==> src/rtl/mem_access_stage_if.sv <==
// Data-memory port of the MEM stage: request/ack handshake with byte enables.
interface mem_access_stage_if;
  logic        mem_req;
  logic        mem_we;
  logic [31:0] mem_addr;
  logic [31:0] mem_wdata;
  logic [3:0]  mem_be;
  logic [31:0] mem_rdata;
  logic        mem_ack;

  modport master (
    output mem_req, mem_we, mem_addr, mem_wdata, mem_be,
    input  mem_rdata, mem_ack
  );

  modport slave (
    input  mem_req, mem_we, mem_addr, mem_wdata, mem_be,
    output mem_rdata, mem_ack
  );
endinterface

==> src/rtl/mem_access_stage.sv <==
// MEM pipeline stage: ALU pass-through in one cycle, loads/stores through a
// req/ack data-memory port with alignment checking, extension and timeout abort.
module mem_access_stage #(
  parameter int unsigned TIMEOUT_CYC = 16
) (
  input  logic        clk,
  input  logic        rst,
  input  logic        in_valid,
  input  logic [31:0] in_alu_result,
  input  logic [31:0] in_store_data,
  input  logic [31:0] in_rd_wb,
  input  logic [31:0] in_branch_res,
  input  logic        in_wrenable,
  input  logic        in_mem_read,
  input  logic        in_mem_write,
  input  logic [1:0]  in_size,
  input  logic        in_sign_ext,
  mem_access_stage_if.master mem,
  output logic        stall,
  output logic        out_valid,
  output logic [31:0] result,
  output logic [31:0] rd_wb,
  output logic [31:0] branch_result,
  output logic        wrenable,
  output logic        mem_err
);

  localparam int unsigned CW = $clog2(TIMEOUT_CYC);
  localparam logic [CW-1:0] LAST = CW'(TIMEOUT_CYC - 1);

  typedef enum logic {IDLE, WAIT} state_e;

  state_e          state_q, state_d;
  logic [CW-1:0]   cnt_q, cnt_d;
  logic [31:0]     addr_q, addr_d;
  logic [31:0]     wdata_q, wdata_d;
  logic [3:0]      be_q, be_d;
  logic            we_q, we_d;
  logic [1:0]      size_q, size_d;
  logic            sign_q, sign_d;
  logic            wren_lat_q, wren_lat_d;
  logic [31:0]     result_q, result_d;
  logic [31:0]     rd_q, rd_d;
  logic [31:0]     br_q, br_d;
  logic            wren_q, wren_d;
  logic            valid_q, valid_d;
  logic            err_q, err_d;

  logic            is_mem;
  logic            aligned;
  logic [3:0]      be_new;
  logic [31:0]     wdata_new;
  logic [31:0]     lane;
  logic [31:0]     load_val;
  logic            busy;

  assign is_mem = in_mem_read | in_mem_write;
  assign busy   = (state_q == WAIT);

  always_comb begin
    unique case (in_size)
      2'b00: begin
        aligned   = 1'b1;
        be_new    = 4'b0001 << in_alu_result[1:0];
        wdata_new = {4{in_store_data[7:0]}};
      end
      2'b01: begin
        aligned   = ~in_alu_result[0];
        be_new    = 4'b0011 << in_alu_result[1:0];
        wdata_new = {2{in_store_data[15:0]}};
      end
      default: begin
        aligned   = (in_alu_result[1:0] == 2'b00);
        be_new    = 4'b1111;
        wdata_new = in_store_data;
      end
    endcase
  end

  // Selected lane is shifted down to bit 0 before extension.
  always_comb begin
    lane = mem.mem_rdata >> {addr_q[1:0], 3'b000};
    unique case (size_q)
      2'b00:   load_val = {{24{sign_q & lane[7]}}, lane[7:0]};
      2'b01:   load_val = {{16{sign_q & lane[15]}}, lane[15:0]};
      default: load_val = mem.mem_rdata;
    endcase
  end

  always_comb begin
    state_d    = state_q;
    cnt_d      = cnt_q;
    addr_d     = addr_q;
    wdata_d    = wdata_q;
    be_d       = be_q;
    we_d       = we_q;
    size_d     = size_q;
    sign_d     = sign_q;
    wren_lat_d = wren_lat_q;
    result_d   = result_q;
    rd_d       = rd_q;
    br_d       = br_q;
    wren_d     = wren_q;
    valid_d    = valid_q;
    err_d      = 1'b0;

    unique case (state_q)
      IDLE: begin
        cnt_d = '0;
        if (!in_valid) begin
          valid_d = 1'b0;
          wren_d  = 1'b0;
        end else begin
          rd_d = in_rd_wb;
          br_d = in_branch_res;
          if (!is_mem) begin
            result_d = in_alu_result;
            wren_d   = in_wrenable;
            valid_d  = 1'b1;
          end else if (!aligned) begin
            result_d = in_alu_result;
            wren_d   = 1'b0;
            valid_d  = 1'b1;
            err_d    = 1'b1;
          end else begin
            // Read wins when both read and write are flagged.
            addr_d     = in_alu_result;
            wdata_d    = wdata_new;
            be_d       = be_new;
            we_d       = in_mem_write & ~in_mem_read;
            size_d     = in_size;
            sign_d     = in_sign_ext;
            wren_lat_d = in_wrenable;
            valid_d    = 1'b0;
            wren_d     = 1'b0;
            state_d    = WAIT;
          end
        end
      end
      WAIT: begin
        if (mem.mem_ack) begin
          state_d  = IDLE;
          valid_d  = 1'b1;
          wren_d   = we_q ? 1'b0 : wren_lat_q;
          result_d = we_q ? addr_q : load_val;
        end else if (cnt_q == LAST) begin
          state_d  = IDLE;
          valid_d  = 1'b1;
          wren_d   = 1'b0;
          err_d    = 1'b1;
          result_d = '0;
        end else begin
          cnt_d   = cnt_q + 1'b1;
          valid_d = 1'b0;
        end
      end
      default: state_d = IDLE;
    endcase
  end

  always_ff @(posedge clk) begin
    if (rst) begin
      state_q    <= IDLE;
      cnt_q      <= '0;
      addr_q     <= '0;
      wdata_q    <= '0;
      be_q       <= '0;
      we_q       <= 1'b0;
      size_q     <= '0;
      sign_q     <= 1'b0;
      wren_lat_q <= 1'b0;
      result_q   <= '0;
      rd_q       <= '0;
      br_q       <= '0;
      wren_q     <= 1'b0;
      valid_q    <= 1'b0;
      err_q      <= 1'b0;
    end else begin
      state_q    <= state_d;
      cnt_q      <= cnt_d;
      addr_q     <= addr_d;
      wdata_q    <= wdata_d;
      be_q       <= be_d;
      we_q       <= we_d;
      size_q     <= size_d;
      sign_q     <= sign_d;
      wren_lat_q <= wren_lat_d;
      result_q   <= result_d;
      rd_q       <= rd_d;
      br_q       <= br_d;
      wren_q     <= wren_d;
      valid_q    <= valid_d;
      err_q      <= err_d;
    end
  end

  assign mem.mem_req   = busy;
  assign mem.mem_we    = busy & we_q;
  assign mem.mem_addr  = busy ? {addr_q[31:2], 2'b00} : '0;
  assign mem.mem_wdata = busy ? wdata_q : '0;
  assign mem.mem_be    = busy ? be_q : '0;

  assign stall         = busy;
  assign out_valid     = valid_q;
  assign result        = result_q;
  assign rd_wb         = rd_q;
  assign branch_result = br_q;
  assign wrenable      = wren_q;
  assign mem_err       = err_q;

endmodule

==> src/flat_wrapper.sv <==
// flat-port wrapper written by rule: the top's interface ports become plain ports
module mem_access_stage_flat 
#(
  parameter int unsigned TIMEOUT_CYC = 16
)
  (clk, rst, in_valid, in_alu_result, in_store_data, in_rd_wb, in_branch_res, in_wrenable, in_mem_read, in_mem_write, in_size, in_sign_ext, stall, out_valid, result, rd_wb, branch_result, wrenable, mem_err, mem_mem_req, mem_mem_we, mem_mem_addr, mem_mem_wdata, mem_mem_be, mem_mem_rdata, mem_mem_ack);
  mem_access_stage_if mem_i ();
  input  logic clk;
  input  logic rst;
  input  logic in_valid;
  input  logic [31:0] in_alu_result;
  input  logic [31:0] in_store_data;
  input  logic [31:0] in_rd_wb;
  input  logic [31:0] in_branch_res;
  input  logic in_wrenable;
  input  logic in_mem_read;
  input  logic in_mem_write;
  input  logic [1:0] in_size;
  input  logic in_sign_ext;
  output logic stall;
  output logic out_valid;
  output logic [31:0] result;
  output logic [31:0] rd_wb;
  output logic [31:0] branch_result;
  output logic wrenable;
  output logic mem_err;
  output wire logic [$bits(mem_i.mem_req)-1:0] mem_mem_req;
  output wire logic [$bits(mem_i.mem_we)-1:0] mem_mem_we;
  output wire logic [$bits(mem_i.mem_addr)-1:0] mem_mem_addr;
  output wire logic [$bits(mem_i.mem_wdata)-1:0] mem_mem_wdata;
  output wire logic [$bits(mem_i.mem_be)-1:0] mem_mem_be;
  input wire logic [$bits(mem_i.mem_rdata)-1:0] mem_mem_rdata;
  input wire logic [$bits(mem_i.mem_ack)-1:0] mem_mem_ack;
  assign mem_mem_req = mem_i.mem_req;
  assign mem_mem_we = mem_i.mem_we;
  assign mem_mem_addr = mem_i.mem_addr;
  assign mem_mem_wdata = mem_i.mem_wdata;
  assign mem_mem_be = mem_i.mem_be;
  assign mem_i.mem_rdata = mem_mem_rdata;
  assign mem_i.mem_ack = mem_mem_ack;
  mem_access_stage #(.TIMEOUT_CYC(TIMEOUT_CYC)) u_core (.clk(clk), .rst(rst), .in_valid(in_valid), .in_alu_result(in_alu_result), .in_store_data(in_store_data), .in_rd_wb(in_rd_wb), .in_branch_res(in_branch_res), .in_wrenable(in_wrenable), .in_mem_read(in_mem_read), .in_mem_write(in_mem_write), .in_size(in_size), .in_sign_ext(in_sign_ext), .mem(mem_i), .stall(stall), .out_valid(out_valid), .result(result), .rd_wb(rd_wb), .branch_result(branch_result), .wrenable(wrenable), .mem_err(mem_err));
endmodule
==> config.mk <==
export PLATFORM = ihp-sg13g2
export DESIGN_NAME = mem_access_stage_flat
export DESIGN_NICKNAME = d
export VERILOG_FILES = /design/src/rtl/mem_access_stage_if.sv /design/src/rtl/mem_access_stage.sv /design/src/flat_wrapper.sv
export SDC_FILE = /design/constraint.sdc
export NUM_CORES = 1
export LEC_CHECK = 0
export ABC_CLOCK_PERIOD_IN_PS = 1290
export BUFFER_PORTS_ARGS = -buffer_cell sg13g2_buf_2
export CAP_MARGIN = 20
export CORE_UTILIZATION = 53
export CTS_BUF_LIST = sg13g2_buf_4 sg13g2_buf_8
export DETAILED_ROUTE_END_ITERATION = 7
export GPL_ROUTABILITY_DRIVEN = 0
export PLACE_DENSITY = 0.83
export REMOVE_ABC_BUFFERS = 1
export SLEW_MARGIN = 20
export SYNTH_ARGS = -nofsm -noshare
export SYNTH_HDL_FRONTEND = slang
export SYNTH_SLANG_ARGS = --single-unit
==> constraint.sdc <==
create_clock -name clk -period 1.29 [get_ports clk]
set_clock_uncertainty 0.05 [all_clocks]
set_input_delay 0.1935 -clock clk [delete_from_list [all_inputs] [get_ports clk]]
set_output_delay 0.1935 -clock clk [all_outputs]
set_load 0.02 [all_outputs]
==> metrics.md, run 1 <==
| Metric | Value |
|---|---|
| Shortest period the worst path allows | `around 1300 ps` |
| Clock slew at reported path FFs | `approximately 30 ps` |
| Pin count of the biggest net entering global routing | `17` |
| PwrDens | `about 570 nW/um2` |
| Combined area of all synthesized cells | `17,070 um2` |
| Worst ir drop on vdd | `approximately 0.012 V` |
| Critical setup path kind | `reg2reg` |
| WP data required | `roughly 1400 ps` |
| DR vias | `roughly 11,000` |
| DRC violations left | `0` |
| Synthesized area divided by synthesized cell count | `15.28 um2` |
| Die height | `214.5 um` |
| Violation count after the first detailed-route iteration | `around 830` |
| Fraction of the mapped netlist area in compound gates | `approximately 15%` |
| Clock tree from TritonCTS | `built` |
| Type of origin of the critical path | `flop` |
| Number of H-tree levels | `5` |
| Final Worst Setup Slack | `12.50 ps` |
| Number of nets still failing antenna checks after routing | `0` |
| Share of the clock period used by the worst path after layout | `just under 100%` |
| Final non-filler cell total | `1,833` |
| Global Route Usage Sum | `about 14%` |
| Clock Sinks | `~180` |
| Number of instances in the placed design | `about 1,700` |
| Slack of the worst reg-to-reg path | `around 13 ps` |
| Buffer depth of the longest clock path | `3` |
| Cell count after synthesis | `between 1,000 and 1,500` |
| Via count of the first global-routing pass | `approximately 10,000` |
| Post-route worst hold slack | `between 15 and 20 ps` |
| Fraction of the mapped netlist area in simple logic gates | `25.86%` |
| Sort of element at the end of the critical path | `flop` |
| Leakage dissipation | `~650 nW` |
| Worst hold path type | `in2reg` |
| Maximum operating frequency | `782.8 MHz` |
| CP Data Arrival Time | `approximately 1400 ps` |
| Setup TNS Final | `0 ps` |
| Xor and xnor area share after synthesis | `0.2551%` |
| Tap Cells | `0` |
| Via-per-instance ratio | `5.840` |
| Share of synthesized area spent on multiplexers | `about 1.7%` |
| DRT Wirelength | `roughly 50,000 um` |
| Top FF cell, synth | `dfrbpq_1` |
| Routed wirelength normalized by instance count | `~28 um` |
| Worst relative slew slack | `89.32%` |
| Horiz. Die Dim | `between 200 and 250 um` |
| Total core area | `31,810 um2` |
| First-pass iteration count of the detailed router | `5` |
| Hold Fails Final Rpt | `0` |
| Boundary pin count | `340` |
| Layout Area Growth over Synthesis | `44.52%` |
| Port Buf Inserts | `around 340` |
| Clock tree root buffer cell | `buf_8` |
| Run status | `complete, but fails checks` |
| Setup violations, final | `0` |
| Die Outline Area | `about 46,000 um2` |
| Largest family of logic cells by synthesized area | `simple AND/OR/NAND/NOR gates` |
| Global-route congestion overflow total | `0` |
| Ys Warns | `1` |
| Yosys cell types | `37` |
| Post-Place Setup Slack | `-114.4 ps` |
| CTS buffer count | `49` |
| Share of final-layout standard cells stronger than drive strength 1 | `a little over a quarter` |
| Sequential cell area fraction in the yosys report | `50.80%` |
| Standard-cell rows | `47` |
| Total of max-cap violations | `0` |
| First-pass GRT wire length | `between 70,000 and 80,000 um` |
| Post-synthesis sequential element count | `177` |
| Initial standard-cell utilization of the core | `between 50% and 60%` |
| Final slew viol count | `0` |
| Unrepaired setup endpoints after global routing | `true` |
| Violations in the final reports | `max-fanout violations` |
| Measured slew at the worst slew-check pin | `about 270 ps` |
| Detailed placer's ending HPWL | `between 30,000 and 40,000 um` |
| Ant. Diodes | `0` |
| Nets | `1,990` |
| Pins over their fanout limit | `1` |
| Antenna violations before repair | `0` |
| Largest driver fanout on the critical path | `5` |
| Source-to-sink clock delay at the later pin of the worst-skew pair | `roughly 310 ps` |
-- critical path, stage by stage (launching register included) --
cell and delay, ps:
dfrbpq_2 200, buf_8 100, buf_4 110, nand2_2 100, buf_1 100, nor3_2 180, buf_1 140, buf_1 80
a22oi_1 60, nand4_1 50
-- sequential cells by signal (all words and copies together), names as in the netlist, 2 cells and up --
name / flops
u_core.cnt_q: 4
u_core.wdata_q: 32
u_core.branch_result: 32
u_core.size_q: 2
u_core.result: 32
u_core.addr_q: 32
u_core.be_q: 4
u_core.rd_wb: 32
-- kinds of logic (layout without fill, tap and decap cells) --
group / Yosys count / after routing
AOI/OAI and AO/OA: 260 / 260
xor gates and xnor gates: 3 / 3
buffers and inverters: 123 / 662
DFF: 177 / 177
muxes: 15 / 15
other: 2 / 179
and+or+nand+nor: 537 / 537
-- synthesized netlist by cell type (3+ instances only) --
| library cell | instances | area [um2] |
|---|---|---|
| nand2_1 | 265 | 1923 |
| dfrbpq_1 | 177 | 8671 |
| a21oi_1 | 154 | 1397 |
| and2_1 | 72 | 653.2 |
| nor2_1 | 59 | 428.2 |
| o21ai_1 | 55 | 499.0 |
| nand3_1 | 53 | 480.8 |
| buf_1 | 50 | 362.9 |
| buf_2 | 32 | 290.3 |
| a22oi_1 | 30 | 325.5 |
| inv_1 | 22 | 119.8 |
| nand4_1 | 19 | 206.8 |
| nor2b_1 | 19 | 172.4 |
| a221oi_1 | 17 | 246.8 |
| mux2_1 | 14 | 254.0 |
| nor3_1 | 14 | 127.0 |
| buf_4 | 10 | 145.2 |
| nand2b_1 | 10 | 90.72 |
| buf_8 | 8 | 188.7 |
| and3_1 | 7 | 88.91 |
| and4_1 | 5 | 72.58 |
| a21o_1 | 4 | 50.80 |
| nor4_1 | 3 | 32.66 |
| or2_1 | 3 | 27.22 |
-- metrics by stage --
| stage | utilization (%) | total power [mW] | area [um2] |
|---|---|---|---|
| 5_1_grt | 77.55 | 14.55 | 24670 |
| 4_1_cts | 75.96 | 14.04 | 24160 |
| 3_5_place_dp | 69.31 | 9.476 | 22050 |
| 3_3_place_gp | 69.31 | 9.434 | 22050 |
| 2_1_floorplan | - | 8.651 | 17370 |
| 6_report | 77.55 | 14.16 | 24670 |
-- report_power, final --
group	internal, mW	total [mW]	switching, mW
Clock	2.82	4.51	1.69
Sequential	7.82	7.94	0.122
Combinational	0.745	1.71	0.963
Total	11.4	14.2	2.78
-- final cells by class --
type,instances,area [um2]
repair buffers,575,6000
clock buffers,49,1156
inverters,23,132.5
clock inverters,15,81.65
flip-flops and latches,177,8678
tie cells,179,1299
multi-input cells,815,7321
fillers,1319,7140
-- what timing repair did --
action                     CTS  global route
gates resized for setup     30            50
setup endpoints to repair   63           162
hold endpoints to repair    44             6
setup buffers                1             7
hold buffers                44             6
pin swaps                    1             7
-- placed cells by master, fill, tap and decap left out, types with 3 or more instances in the layout --
| cell type | synthesis | layout |
|---|---|---|
| a21o_1 | 4 | 4 |
| tiehi | 1 | 177 |
| buf_8 | 8 | 75 |
| mux2_1 | 14 | 14 |
| nor2b_1 | 19 | 19 |
| and4_1 | 5 | 5 |
| nand4_1 | 19 | 19 |
| buf_1 | 50 | 110 |
| buf_2 | 32 | 367 |
| a221oi_1 | 17 | 17 |
| a21oi_1 | 154 | 154 |
| inv_1 | 22 | 36 |
| nor2_2 | 1 | 7 |
| dlygate4sd3_1 | 0 | 50 |
| and2_1 | 72 | 69 |
| nand2b_1 | 10 | 9 |
| nand3_1 | 53 | 53 |
| buf_4 | 10 | 18 |
| and2_2 | 0 | 3 |
| dfrbpq_2 | 0 | 4 |
| dfrbpq_1 | 177 | 173 |
| nor3_1 | 14 | 13 |
| buf_16 | 0 | 4 |
| nor2_1 | 59 | 53 |
| a22oi_1 | 30 | 30 |
| or2_1 | 3 | 3 |
| nand2_1 | 265 | 265 |
| and3_1 | 7 | 7 |
| o21ai_1 | 55 | 55 |
-- worst paths after layout --
path,startpoint,to,cells past startpoint
worst max-delay path,u_core.mem.mem_req$_SDFF_PP0_,u_core.result[20]$_SDFFE_PP0P_,9
worst min-delay path,in_rd_wb[4],u_core.rd_wb[4]$_SDFFE_PP0P_,3
worst max register to register,u_core.mem.mem_req$_SDFF_PP0_,u_core.result[20]$_SDFFE_PP0P_,9
worst min register to register,u_core.wdata_q[3]$_SDFFE_PP0P_,u_core.wdata_q[3]$_SDFFE_PP0P_,2
-- routing by layer --
| layer | vias up | track usage (%) | wire length, um |
|---|---|---|---|
| Metal1 | 5175 | - | - |
| Metal2 | 4927 | 36.69 | 25900 |
| Metal3 | 596 | 20.67 | 21060 |
| Metal5 | - | 0 | 18 |
| Metal4 | 7 | 1.106 | 4206 |
(Power assumes the default switching activity.)
==> run 2: changes to the inputs <==
--- a/config.mk
+++ b/config.mk
@@ -13,6 +13,7 @@
 export DETAILED_ROUTE_END_ITERATION = 7
 export GPL_ROUTABILITY_DRIVEN = 0
 export PLACE_DENSITY = 0.83
+export RECOVER_POWER = 100
 export REMOVE_ABC_BUFFERS = 1
 export SLEW_MARGIN = 20
 export SYNTH_ARGS = -nofsm -noshare
==> metrics.md, run 2 (same netlist as run 1, synthesis figures left out) <==
| Metric | Value |
|---|---|
| Port Buf Inserts | `337 (unchanged)` |
| Run status | `complete, but fails checks` |
| Pins over their fanout limit | `1 (unchanged)` |
| CP Data Arrival Time | `1400 ps (about the same)` |
| Boundary pin count | `340 (unchanged)` |
| Top library cells by usage in the layout, fill and taps aside | `269 x buf_2, 265 x nand2_1, 208 x buf_1` |
| Standard-cell rows | `47 (unchanged)` |
| Detailed placer's ending HPWL | `38,540 um (unchanged)` |
| Critical setup path kind | `reg2reg` |
| Global-route congestion overflow total | `0 (unchanged)` |
| First-pass GRT wire length | `74,740 um (unchanged)` |
| WP data required | `1420 ps (about the same)` |
| Horiz. Die Dim | `214.5 um (unchanged)` |
| Clock tree from TritonCTS | `built` |
| Shortest period the worst path allows | `1270 ps (-7.814 ps)` |
| Total design power | `14.12 mW (-0.29%)` |
| Violations in the final reports | `max-fanout violations` |
| Nets | `1,990 (unchanged)` |
| Tap Cells | `0 (unchanged)` |
| Largest driver fanout on the critical path | `5 (unchanged)` |
| Setup crit end | `u_core.result[16]$_SDFFE_PP0P_` |
| Violation count after the first detailed-route iteration | `865 (+4.3%)` |
| CTS buffer count | `49 (unchanged)` |
| Worst relative slew slack | `89.32% (about the same)` |
| Layout Area Growth over Synthesis | `43.47%` |
| Total core area | `31,810 um2 (unchanged)` |
| Fill cell total of the finished layout | `1,382 (+4.8%)` |
| Length in cells of the worst reg-to-reg path | `9 (unchanged)` |
| Final Worst Setup Slack | `20.32 ps (+7.814 ps)` |
| Via-per-instance ratio | `5.824 (-0.28%)` |
| Crit Reg-Reg Endpoint | `u_core.result[16]$_SDFFE_PP0P_` |
| Sort of element at the end of the critical path | `flop` |
| DRC violations left | `0 (unchanged)` |
| DRT Wirelength | `51,080 um (-0.21%)` |
| Post-Place Setup Slack | `-114.4 ps (unchanged)` |
| Ant. Diodes | `0 (unchanged)` |
| Share of final-layout standard cells stronger than drive strength 1 | `21.22% (-5.3 points)` |
| Source-to-sink clock delay at the later pin of the worst-skew pair | `310 ps (about the same)` |
| DP Area | `22,050 um2 (unchanged)` |
| Slack of the worst reg-to-reg path | `20 ps (about the same)` |
| Global Route Usage Sum | `14.17% (unchanged)` |
| Setup violations, final | `0 (unchanged)` |
| PwrDens | `576.4 nW/um2 (+0.44%)` |
| Pin count of the biggest net entering global routing | `17 (unchanged)` |
| Clock tree root buffer cell | `buf_8` |
| Buffer depth of the longest clock path | `3 (unchanged)` |
| Most common cell after layout, fill and taps aside | `buf_2` |
| Clock Sinks | `177 (unchanged)` |
| Total non-filler cell area in the finished layout | `24,490 um2 (-0.72%)` |
| Number of H-tree levels | `5 (unchanged)` |
| Measured slew at the worst slew-check pin | `267.9 ps (+0.02670 ps)` |
| DR vias | `10,680 (-0.28%)` |
| First element of the critical path | `u_core.mem.mem_req$_SDFF_PP0_` |
| Worst hold path type | `in2reg` |
| Total of max-cap violations | `0 (unchanged)` |
| Die height | `214.5 um (unchanged)` |
| Type of origin of the critical path | `flop` |
| Maximum operating frequency | `787.6 MHz (+0.62%)` |
| Final non-filler cell total | `1,833 (unchanged)` |
| First-pass iteration count of the detailed router | `5 (unchanged)` |
| Via count of the first global-routing pass | `10,430 (unchanged)` |
| Share of the clock period used by the worst path after layout | `98.43% (-0.61 points)` |
| Die Outline Area | `46,000 um2 (unchanged)` |
| Util after Layout | `77.00% (-0.56 points)` |
| Hold Fails Final Rpt | `0 (unchanged)` |
| Antenna violations before repair | `0 (unchanged)` |
| Initial standard-cell utilization of the core | `53.66% (unchanged)` |
| Launch point of the worst reg-to-reg path | `u_core.mem.mem_req$_SDFF_PP0_` |
| Leakage dissipation | `640.9 nW (-0.78%)` |
| Unrepaired setup endpoints after global routing | `true` |
| Clock slew at reported path FFs | `30 ps (about the same)` |
| Final slew viol count | `0 (unchanged)` |
| Number of instances in the placed design | `1,711 (unchanged)` |
| Routed wirelength normalized by instance count | `27.87 um (-0.21%)` |
| Worst ir drop on vdd | `0.01188 V (+0.70%)` |
| Number of nets still failing antenna checks after routing | `0 (unchanged)` |
## run 2: cell types whose count changed in the layout (fill, tap and decap cells not counted)
| cell | delta |
|---|---|
| buf_1 | +98 |
| buf_2 | -98 |
## run 2: how the worst min path moves through the flow
stage / slack (ps) / startpoint / to / cells past startpoint
3_3_place_gp: 230 / u_core.result[8]$_SDFFE_PP0P_ / u_core.result[8]$_SDFFE_PP0P_ / 2
3_5_place_dp: 240 / u_core.rd_wb[27]$_SDFFE_PP0P_ / u_core.rd_wb[27]$_SDFFE_PP0P_ / 2
4_1_cts: 0.6 / in_rd_wb[25] / u_core.rd_wb[25]$_SDFFE_PP0P_ / 3
5_1_grt: -7 / in_rd_wb[4] / u_core.rd_wb[4]$_SDFFE_PP0P_ / 3
6_report: 20 / in_rd_wb[4] / u_core.rd_wb[4]$_SDFFE_PP0P_ / 3
2_1_floorplan: 200 / rst / u_core.addr_q[0]$_SDFFE_PP0P_ / 1
## run 2: critical path: stages (launching register included)
cell	delay, ps
dfrbpq_2	200
buf_8	100
buf_4	110
nand2_2	90
buf_1	100
nor3_2	180
buf_1	130
buf_1	80
a22oi_1	60
nand4_1	50
## run 2: layout make-up
| cell class | instances | area, um2 | share of cell area [%] |
|---|---|---|---|
| tie | 179 | 1299 | 5.304 |
| sequential | 177 | 8678 | 35.43 |
| clock inverter | 15 | 81.65 | 0.3334 |
| multi-input combinational | 815 | 7321 | 29.89 |
| clock buffer | 49 | 1156 | 4.719 |
| inverter | 23 | 132.5 | 0.5408 |
| timing repair buffer | 575 | 5822 | 23.77 |
## run 2: metrics by stage
step | setup TNS (ps) | hold slack, ps
after detailed placement | -4963 | 236.7
after floorplan | -363290 | 196.2
after global placement | -1259 | 231.2
after CTS | 0 | 0.5697
final | 0 | 17.45
after global routing | -481.2 | -7.179
## run 2: report_power, final
group          internal [mW]  total [mW]  switching [mW]
Combinational          0.706        1.67           0.961
Sequential              7.82        7.94           0.119
Clock                   2.82        4.51            1.69
## run 2: metal layers
| layer | vias to the layer above | global-route usage [%] | routed length (um) | share of wire (%) |
|---|---|---|---|---|
| Metal5 | - | 0 | 21 | 0.041 |
| Metal3 | 575 | 20.67 | 21060 | 41 |
| Metal4 | 7 | 1.106 | 4188 | 8.2 |
| Metal2 | 4921 | 36.69 | 25810 | 51 |
| Metal1 | 5172 | - | - | - |
## run 2: what timing repair did
item,CTS,global route
hold buffers,44,6
endpoints found under the hold margin,44,6
cloned,0,0
pin swaps,1,7
setup endpoints to repair,63,162
setup buffers,1,7
gates resized for setup,30,50
